## src/rtl/fetch_unit.sv

```systemverilog
// Instruction fetch stage: owns the PC, absorbs the one-cycle registered read latency of
// instruction memory, and presents {pc, instr} to decode through a small FIFO queue.
module fetch_unit #(
    parameter int                ADDR_W    = 16,
    parameter int                INSTR_W   = 24,
    parameter int                MEM_DEPTH = 32768,
    parameter logic [ADDR_W-1:0] RESET_PC  = '0,
    parameter int                Q_DEPTH   = 2
) (
    input  logic               clk,
    input  logic               rst,
    output logic [ADDR_W-1:0]  iaddr,
    input  logic [INSTR_W-1:0] instr,
    input  logic               redirect_valid,
    input  logic [ADDR_W-1:0]  redirect_pc,
    output logic               out_valid,
    input  logic               out_ready,
    output logic [INSTR_W-1:0] out_instr,
    output logic [ADDR_W-1:0]  out_pc
);

    localparam int                PW      = (Q_DEPTH > 1) ? $clog2(Q_DEPTH) : 1;
    localparam int                CW      = $clog2(Q_DEPTH + 1);
    localparam logic [ADDR_W-1:0] PC_MASK = ADDR_W'(MEM_DEPTH - 1);

    logic [ADDR_W-1:0]  pc;
    logic [ADDR_W-1:0]  inflight_pc;
    logic               inflight;
    logic [INSTR_W-1:0] q_instr [Q_DEPTH];
    logic [ADDR_W-1:0]  q_pc    [Q_DEPTH];
    logic [PW-1:0]      head;
    logic [PW-1:0]      tail;
    logic [CW-1:0]      count;
    logic               pop;
    logic               push;
    logic               issue;
    logic [CW:0]        reserved;

    function automatic logic [PW-1:0] bump(input logic [PW-1:0] p);
        if (p == PW'(Q_DEPTH - 1)) begin
            return '0;
        end
        return p + PW'(1);
    endfunction

    assign iaddr     = pc;
    assign out_valid = (count != '0);
    assign out_instr = q_instr[head];
    assign out_pc    = q_pc[head];
    assign pop       = out_valid & out_ready;
    assign push      = inflight;

    // Every issued word already owns a queue slot, so the queue can never overflow;
    // when no slot is left the PC simply holds (the implicit stall state).
    assign reserved  = {1'b0, count} + (CW+1)'(inflight) - (CW+1)'(pop);
    assign issue     = !redirect_valid && (reserved < (CW+1)'(Q_DEPTH));

    always_ff @(posedge clk) begin
        if (rst) begin
            pc          <= RESET_PC & PC_MASK;
            inflight    <= 1'b0;
            inflight_pc <= '0;
            head        <= '0;
            tail        <= '0;
            count       <= '0;
            for (int i = 0; i < Q_DEPTH; i++) begin
                q_instr[i] <= '0;
                q_pc[i]    <= '0;
            end
        end else if (redirect_valid) begin
            // Dropping inflight discards the word that memory returns next cycle.
            pc       <= redirect_pc & PC_MASK;
            inflight <= 1'b0;
            head     <= '0;
            tail     <= '0;
            count    <= '0;
        end else begin
            if (issue) begin
                inflight    <= 1'b1;
                inflight_pc <= pc;
                pc          <= (pc + ADDR_W'(1)) & PC_MASK;
            end else begin
                inflight <= 1'b0;
            end
            if (push) begin
                q_instr[tail] <= instr;
                q_pc[tail]    <= inflight_pc;
                tail          <= bump(tail);
            end
            if (pop) begin
                head <= bump(head);
            end
            count <= count + CW'(push) - CW'(pop);
        end
    end

endmodule

```

## config.mk

```make
export PLATFORM = ihp-sg13g2
export DESIGN_NAME = fetch_unit
export DESIGN_NICKNAME = d
export VERILOG_FILES = /design/src/rtl/fetch_unit.sv
export SDC_FILE = /design/constraint.sdc
export NUM_CORES = 1
export LEC_CHECK = 0
export ABC_AREA = 1
export BUFFER_PORTS_ARGS = -buffer_cell sg13g2_buf_4
export CAP_MARGIN = 5
export CELL_PAD_IN_SITES_DETAIL_PLACEMENT = 1
export CELL_PAD_IN_SITES_GLOBAL_PLACEMENT = 2
export CORE_MARGIN = 22
export CORE_UTILIZATION = 40
export DETAILED_ROUTE_END_ITERATION = 7
export PLACE_DENSITY_LB_ADDON = 0.12
export SYNTH_ARGS = -nofsm -noshare
export SYNTH_HDL_FRONTEND = slang
export SYNTH_SLANG_ARGS = --single-unit
export TNS_END_PERCENT = 30
```

## constraint.sdc

```tcl
create_clock -name clk -period 2.4 [get_ports clk]
set_clock_uncertainty 0.1 [all_clocks]
set_input_delay 0.24 -clock clk [delete_from_list [all_inputs] [get_ports clk]]
set_output_delay 0.24 -clock clk [all_outputs]
set_load 0.1 [all_outputs]
```

Word-level counts from Yosys, hierarchy flattened --
Memory sizes are Yosys's and may differ from the RTL's. A register that Yosys moved wholly into a read port is not among the register bits. Cells that the tools add are included.
Operators by class: order comparisons 1, bitwise gates (word level) 2, $add $sub $neg 7, muxes and demuxes 31, reduce and logical (&&, ||, !) cells 8
Operator list (number):
- $mux W15 | 3
- $mux W1 | 27
- $mux W24 | 1
- $reduce_or A24 Y1 | 1
- $add A15 B1 Y15 const B | 1
- $reduce_or A15 Y1 | 1
- $reduce_bool A2 Y1 | 2
- $add A2 B1 Y3 | 1
- $lt A3 B2 Y1 const B | 1
- $sub A3 B1 Y3 | 1
- $add A1 B1 Y1 const B | 2
- $add A2 B1 Y2 | 1
- $reduce_and A2 Y1 | 1
- $reduce_or A2 Y1 | 1
- $sub A2 B1 Y2 | 1
- $and A1 B1 Y1 | 1
- $logic_and A1 B1 Y1 | 1
- $logic_not A1 Y1 | 1
- $not A1 Y1 | 1
Word-level totals: RAM bits 78, output and inout bits 57, memories kept 2, flip-flop bits (word level) 35, logic and storage cells 57
Memory list:
- q_instr | words 2, bits a word 24, rd ports 1, clocked after memory_dff 1, write ports 2, line 29 | logic [INSTR_W-1:0] q_instr [Q_DEPTH];
- q_pc | words 2, bits a word 15, rd ports 1, clocked after memory_dff 1, write ports 2, line 30 | logic [ADDR_W-1:0] q_pc [Q_DEPTH];

Logic depth before layout (Yosys ltp) --
Gate-level depths: netlist (run 1).
depth in word-level cells 8, depth in mapped cells 15

Least setup slack after synthesis (run 1) --
Ideal clock, no wire load.
kind register to register, start point register pc[1] (netlist: iaddr[1]), end point register pc[14] (netlist: iaddr[14]), slack 0.578 ns, stages on the path, launching flop included 11, clock period less this slack 1.822 ns, arrival time 1.598 ns, path buffers 0, cells stage by stage dfrbpq_1 -> nand2_2 -> nor3_2 -> nand3_1 -> nor3_2 -> nand3_1 -> nor3_2 -> nand3_1 -> nand2_1 -> nor2b_2 -> nor2_1
On the way: longest elaborated chain between the ends 3
Ends and longest elaborated chain:
- start, declared | line 26 | logic [ADDR_W-1:0] pc;
- start signal, assigned | line 60 | pc <= RESET_PC & PC_MASK;
- start signal, assigned | line 72 | pc <= redirect_pc & PC_MASK;
- start signal, assigned | line 81 | pc <= (pc + ADDR_W'(1)) & PC_MASK;
- $add A15 B1 Y15 | line 81
- $mux W15 | line 78 | if (issue) begin
- $mux W15 | line 70 | end else if (redirect_valid) begin
Every way passes these cells. The select of a mux whose other input is x is not followed. A chain may end at the register's enable or synchronous reset.

==> impl_metrics.py, run 1 <==
metrics = {
    "logic_synthesis": {
        "synthMuxAreaShare_pct": 7.531,
        "netlist_area_um2": 9397,
        "synthFlopType": "dfrbpq_1",
        "synth_top_area_share_pct": 59.43,
        "synthXorXnorAreaFrac_pct": 0.3090,
        "yosysWarnings": 1,
        "synth_cell_types": 28,
        "seq_area_frac_synth_pct": 59.43,
        "synth_seq_cells": 114,
        "synth_top_area_cell": "dfrbpq_1",
        "yosys.area_share.simple_pct": 12.45,
        "synth.area.top_cells": "dfrbpq_1 59%, o21ai_1 9.6%, mux2_1 7.5%",
        "synth_area_per_cell_um2": 17.50,
        "synth_compound_area_share_pct": 13.84,
        "netlist_instances": 537,
        "synth_comb_area_leader": "compound AO/OA/AOI/OAI gates",
    },
    "setup_path": {
        "path_class": "flip-flop to output port",
        "reg2reg_slack_ns": 0.61,
        "rr_endpoint": "iaddr[14]",
        "cp_slowest_cell": "dfrbpq_1",
        "cp_max_fo": 8,
        "critPathBufInv": 3,
        "cp_cell_sequence": "buf_1 > buf_1 > mux2_1 > buf_4",
        "cp_common_cell": "buf_1",
        "cp.arrival_ns": 1.56,
        "reg2reg_from": "iaddr[1]",
        "critical_path.max_stage_delay_ns": 0.31,
        "rr_worst_depth": 10,
        "path_depth": 4,
        "worst-endpoint-required_ns": 2.06,
        "start_kind": "flip-flop",
        "crit_end": "out_pc[11]",
        "crit_family": "buffers and inverters",
        "cp-end-kind": "output port",
    },
    "sta": {
        "finalSetupViolCount": 0,
        "min_period_over_period_pct": 79.05,
        "hold_viol_final": 0,
        "tightestPinTransition_ns": 0.3000,
        "max_slew_margin_pct": 88.04,
        "whs_ns": 0.008095,
        "tns_ns": 0,
        "period_minus_slack_ns": 1.897,
        "rsz0062_at_grt": "false",
        "maxSlewViolCount": 0,
        "fmax_mhz": 527.1,
        "drv_fanout": 1,
    },
    "floorplan": {
        "dieArea_um2": 38920,
        "core.rowCount": 40,
        "taps": 0,
        "initial_core_util_pct": 40.59,
        "ios": 101,
        "die_h_um": 197.3,
        "fp.dieW_um": 197.3,
        "core_area_um2": 23150,
    },
    "clock_network": {
        "cts_max_level": 5,
        "cts_hold_buffers": 31,
        "cts_tree": "done",
        "cts_buffer_depth": 3,
        "clock-sinks": 114,
        "cts_resized": 0,
        "cts_setup_buffers": 0,
        "cts_made_buffers": 49,
        "clk_pin_slew_ns": 0.02,
        "clk_latency_ns": 0.37,
        "cts-root-buf": "buf_8",
    },
    "finish": {
        "layout.nets": 882,
        "diodes": 0,
        "multiInputGateArea_um2": 3208,
        "finish.instance_area_um2": 13770,
        "final_core_util_pct": 59.50,
        "drive_above_1_share_pct": 18.35,
        "layout_common_cells": "114 x dfrbpq_1, 114 x tiehi, 99 x o21ai_1",
        "fillers": 1499,
        "ff_latch_area_um2": 5585,
        "area_delta_synth_final_pct": 46.59,
    },
    "run": {
        "maxCapViolCount": 0,
    },
    "placement": {
        "dpl_cell_area_um2": 11690,
        "routabilityCongestion": 0.5449,
        "dp_hpwl_um": 15520,
        "portBuffers": 97,
    },
    "grt": {
        "grt_pass1_wl_um": 32960,
        "gr-total-overflow": 0,
        "grt_pass1_vias": 4902,
        "antenna_found_initial": 0,
        "grt_start_max_net_pins": 17,
        "grt_util_all_layers_pct": 7.481,
    },
    "drt": {
        "drt_iter0_drc": 167,
        "num_vias": 4360,
        "wl_um": 21340,
        "wl_metal2_um": 12530,
        "drtAntennaViolNets": 0,
        "routedWlPerCell_um": 25.10,
        "via_per_inst": 5.129,
        "drtPass1Iterations": 4,
        "wl_metal4_um": 58,
        "dr_wl_metal3_um": 8746,
        "drc": 0,
    },
    "power": {
        "powerDensity_nw_per_um2": 423.3,
        "p_leak_nw": 609.1,
        "ir_worst_vdd_v": 0.01050,
    },
    "run_status": {
        "outcome": "complete, but fails checks",
        "violations": "max-fanout violations",
    },
    "min_path": {
        "hold_start": "redirect_pc[13]",
        "hold_path.class": "primary input to flip-flop",
    },
}
==> worst min path at each step <==
| stage | to | slack (ns) | cells after the start |
|---|---|---|---|
| global placement | head | 0.17 | 1 |
| CTS | iaddr[13] | 0.0006 | 3 |
| finish | iaddr[13] | 0.008 | 3 |
| detailed placement | flip-flop | 0.18 | 1 |
| floorplan | flip-flop | 0.16 | 1 |
| global route | iaddr[0] | 0.007 | 3 |
==> logic make-up (layout without fill, tap and decap cells) <==
kind of cell / Yosys count / after routing
AND/OR/NAND/NOR: 146 / 146
buffers and inverters: 96 / 295
other: 2 / 116
XOR/XNOR: 2 / 2
flip-flops: 114 / 114
AO/OA/AOI/OAI: 138 / 138
multiplexers: 39 / 39
==> final cells by class <==
cell class | instances | area share [%]
clock buffer | 49 | 10.92
clock inverter | 14 | 0.5532
inverter | 62 | 2.463
multi-input combinational | 325 | 23.29
sequential | 114 | 40.54
tie | 116 | 6.112
timing repair buffer | 170 | 16.12
==> layer usage <==
metal	vias up	track usage, %	share of wire (%)
Metal4	0	0	0.27
Metal3	17	11.21	41
Metal5	-	0	0
Metal1	2386	-	-
Metal2	1957	19.68	59
==> flip-flops by register name (all words and copies together), names as in the netlist, named ones only <==
name / cells
iaddr: 15
q_pc: 30
tail: 1
inflight_pc: 15
inflight: 1
q_instr: 48
head: 1
count: 2
==> where the power goes <==
group / internal (mW) / switching (mW)
Clock: 1.99 / 0.778
Combinational: 0.137 / 0.257
Sequential: 2.64 / 0.0263
Total: 4.77 / 1.06
==> worst reg2reg max path: stages (launching register included) <==
cell and delay (ns):
dfrbpq_1 0.27, nand2_2 0.10, nor3_2 0.17, nand3_1 0.20
nor3_2 0.12, nand3_1 0.17, nor3_2 0.19, nand3_1 0.15
nand2_1 0.06, nor2b_2 0.10, nor2_1 0.04
==> synthesized netlist by cell type (2+ instances only) <==
cell type,number
a22oi_1,9
nor2b_1,3
nand3_1,14
buf_2,2
a221oi_1,6
nor3_1,5
nand2_2,3
dfrbpq_1,114
nand2b_1,5
a21oi_1,24
mux2_1,39
o21ai_1,99
nand2_1,93
nor3_2,3
buf_1,32
nor2_1,14
inv_1,61
==> metrics by stage <==
stage | cells | setup WS (ns) | power, mW
3_5_place_dp | 756 | 0.5859 | 3.048
2_1_floorplan | 651 | 0.5782 | 2.919
6_report | 850 | 0.5027 | 5.831
3_3_place_gp | 756 | 0.6148 | 3.042
5_1_grt | 850 | 0.3211 | 5.997
4_1_cts | 850 | 0.4302 | 5.856
Power figures use the tool's default switching activity.
==> run 2: changes to the inputs <==
--- a/config.mk
+++ b/config.mk
@@ -5,13 +5,13 @@
 export SDC_FILE = /design/constraint.sdc
 export NUM_CORES = 1
 export LEC_CHECK = 0
-export ABC_AREA = 1
+export ABC_AREA = 0
 export BUFFER_PORTS_ARGS = -buffer_cell sg13g2_buf_4
 export CAP_MARGIN = 5
 export CELL_PAD_IN_SITES_DETAIL_PLACEMENT = 1
 export CELL_PAD_IN_SITES_GLOBAL_PLACEMENT = 2
 export CORE_MARGIN = 22
-export CORE_UTILIZATION = 40
+export CORE_UTILIZATION = 38
 export DETAILED_ROUTE_END_ITERATION = 7
 export PLACE_DENSITY_LB_ADDON = 0.12
 export SYNTH_ARGS = -nofsm -noshare
==> constraint.sdc (replaced) <==
create_clock -name clk -period 1.9 [get_ports clk]
set_clock_uncertainty 0.1 [all_clocks]
set_input_delay 0.19 -clock clk [delete_from_list [all_inputs] [get_ports clk]]
set_output_delay 0.19 -clock clk [all_outputs]
set_load 0.1 [all_outputs]
==> impl_metrics.py, run 2 <==
metrics = {
    "clock_network": {
        "clock-sinks": 114,
        "cts_resized": 0,
        "cts_buffer_depth": 3,
        "clk_latency_ns": 0.37,
        "clk_pin_slew_ns": 0.02,
        "cts_max_level": 5,
        "cts-root-buf": "buf_8",
        "cts_made_buffers": 49,
        "cts_tree": "done",
        "cts_setup_buffers": 0,
    },
    "power": {
        "ir_worst_vdd_v": 0.02108,
        "powerDensity_nw_per_um2": 504.6,
        "p_leak_nw": 730.3,
        "clkPwrFrac_pct": 47.6,
        "p_sw_share_pct": 17.85,
        "p_comb_share_pct": 6.5,
        "power.internal_mw": 6.020,
        "p_seq_share_pct": 45.9,
        "switching_power_mw": 1.308,
        "design_power_total_mw": 7.329,
    },
    "floorplan": {
        "dieArea_um2": 42640,
        "ios": 101,
        "taps": 0,
        "fp.dieW_um": 206.5,
        "die_h_um": 206.5,
        "core_area_um2": 25760,
        "core.rowCount": 42,
        "initial_core_util_pct": 38.95,
    },
    "logic_synthesis": {
        "synthXorXnorAreaFrac_pct": 2.170,
        "netlist_area_um2": 10030,
        "yosysMostFrequentCell": "nand2_1",
        "netlist_instances": 583,
        "synth_common_cells": "195 x nand2_1, 114 x dfrbpq_1, 94 x o21ai_1",
        "synth_seq_cells": 114,
        "synth_top_area_share_pct": 55.66,
        "synth_top_area_cell": "dfrbpq_1",
        "synthMuxAreaShare_pct": 7.052,
        "synth_compound_area_share_pct": 11.52,
        "synth_area_per_cell_um2": 17.21,
        "synth_comb_area_leader": "simple AND/OR/NAND/NOR gates",
        "synth.area.top_cells": "dfrbpq_1 56%, nand2_1 14%, o21ai_1 8.5%",
        "yosys.area_share.simple_pct": 17.87,
        "synthFlopType": "dfrbpq_1",
        "synth_cell_types": 31,
        "seq_area_frac_synth_pct": 55.66,
        "yosysWarnings": 1,
    },
    "setup_path": {
        "reg2reg_from": "inflight",
        "path_class": "flip-flop to output port",
        "start_kind": "flip-flop",
        "crit_family": "buffers and inverters",
        "critPathBufInv": 3,
        "worst-endpoint-required_ns": 1.61,
        "critical_path.max_stage_delay_ns": 0.30,
        "rr_worst_depth": 6,
        "crit_end": "out_instr[9]",
        "cp-end-kind": "output port",
        "cp_cell_sequence": "buf_2 > buf_2 > mux2_1 > buf_4",
        "cp.arrival_ns": 1.44,
        "cp_slowest_cell": "dfrbpq_1",
        "cp_max_fo": 8,
        "reg2reg_slack_ns": 0.41,
        "rr_endpoint": "iaddr[7]",
        "cp_common_cell": "buf_2",
        "path_depth": 4,
    },
    "grt": {
        "antenna_found_initial": 0,
        "grt_pass1_vias": 5176,
        "gr-total-overflow": 0,
        "grt_util_all_layers_pct": 6.733,
        "grt_pass1_wl_um": 33300,
        "grt_start_max_net_pins": 17,
    },
    "drt": {
        "wl_um": 20720,
        "drtAntennaViolNets": 0,
        "drt_iter0_drc": 148,
        "routedWlPerCell_um": 22.59,
        "via_per_inst": 5.000,
        "num_vias": 4585,
        "drtPass1Iterations": 4,
        "drc": 0,
    },
    "sta": {
        "finalSetupViolCount": 0,
        "max_slew_margin_pct": 82.11,
        "period_minus_slack_ns": 1.731,
        "tns_ns": 0,
        "maxSlewViolCount": 0,
        "min_period_over_period_pct": 91.10,
        "rsz0062_at_grt": "false",
        "tightestPinTransition_ns": 0.4485,
        "hold_viol_final": 0,
        "fmax_mhz": 577.7,
        "drv_fanout": 1,
    },
    "finish": {
        "drive_above_1_share_pct": 17.34,
        "fillers": 1656,
        "top_regs": "q_instr: 48 flops, q_pc: 30 flops",
        "layout_common_cells": "195 x nand2_1, 114 x dfrbpq_1, 114 x tiehi",
        "diodes": 0,
        "top_register": "q_instr",
        "largest_register_ffs": 48,
        "layout.nets": 949,
        "mostFrequentLayoutCell": "nand2_1",
        "area_delta_synth_final_pct": 44.74,
    },
    "placement": {
        "dp_hpwl_um": 15570,
        "routabilityCongestion": 0.5308,
        "portBuffers": 97,
    },
    "run_status": {
        "violations": "max-fanout violations",
        "outcome": "complete, but fails checks",
    },
    "min_path": {
        "hold_path.class": "primary input to flip-flop",
    },
    "run": {
        "maxCapViolCount": 0,
    },
}
-- run 2: worst min path at each step --
stage                        start  cells after the start             end  slack [ns]
floorplan            q_instr[0][0]                      2   q_instr[0][0]        0.17
global placement        q_pc[0][3]                      2      q_pc[0][3]        0.18
detailed placement  q_instr[0][11]                      2  q_instr[0][11]        0.19
CTS                      out_ready                      4       flip-flop        0.01
global route             out_ready                      4       flip-flop        0.02
finish                   out_ready                      4       flip-flop        0.02
-- run 2: cells by family (layout without fill, tap and decap cells) --
logic type | count (synthesis) | after routing
AND/OR/NAND/NOR | 232 | 232
flip-flops | 114 | 114
multiplexers | 39 | 39
XOR/XNOR | 15 | 15
other | 2 | 116
AO/OA/AOI/OAI | 126 | 126
buffers and inverters | 55 | 275
-- run 2: what timing repair did --
action | CTS | global route
setup endpoints to repair | 0 | 0
hold endpoints to repair | 69 | 0
hold buffers | 41 | 0
-- run 2: worst reg2reg max path: cells and delay by family (launching register included) --
family | cells | stage delay, ns
compound gates | 3 | 0.51
xor+xnor | 1 | 0.14
buf+inv | 1 | 0.21
flops | 1 | 0.24
simple gates | 1 | 0.17
-- run 2: through the flow --
step | cells | hold slack, ns | instance area, um^2 | utilization (%) | worst slack (ns)
floorplan | 697 | 0.1718 | 10860 | - | 0.3732
global placement | 813 | 0.1809 | 12270 | 47.65 | 0.3079
detailed placement | 813 | 0.1862 | 12270 | 47.65 | 0.2747
CTS | 917 | 0.01047 | 14520 | 56.38 | 0.1185
global route | 917 | 0.02258 | 14520 | 56.38 | 0.06139
finish | 917 | 0.02470 | 14520 | 56.38 | 0.1690
-- run 2: power groups by stage --
stage	Combinational, mW	Sequential [mW]	Clock, mW
5_1_grt	0.514	3.37	3.67
3_5_place_dp	0.422	3.39	0
6_report	0.477	3.36	3.49
2_1_floorplan	0.220	3.45	0
3_3_place_gp	0.417	3.39	0
4_1_cts	0.477	3.36	3.53
-- run 2: final cells by class --
cell class              instances  area [um^2]  share of cell area (%)
tie cells                     116        841.9                   5.797
repair buffers                202         2587                   17.82
clock buffers                  49         1504                   10.36
flip-flops and latches        114         5585                   38.46
inverters                      10        54.43                  0.3748
multi-input cells             412         3874                   26.67
clock inverters                14        76.20                  0.5247
-- run 2: per-layer routing --
metal   wire length, um  GRT usage (%)  vias up
Metal1                -              -     2575
Metal2            11750          17.06     1995
Metal3             8901          10.59       15
Metal4               61        0.01047        0
Metal5                0              0        -
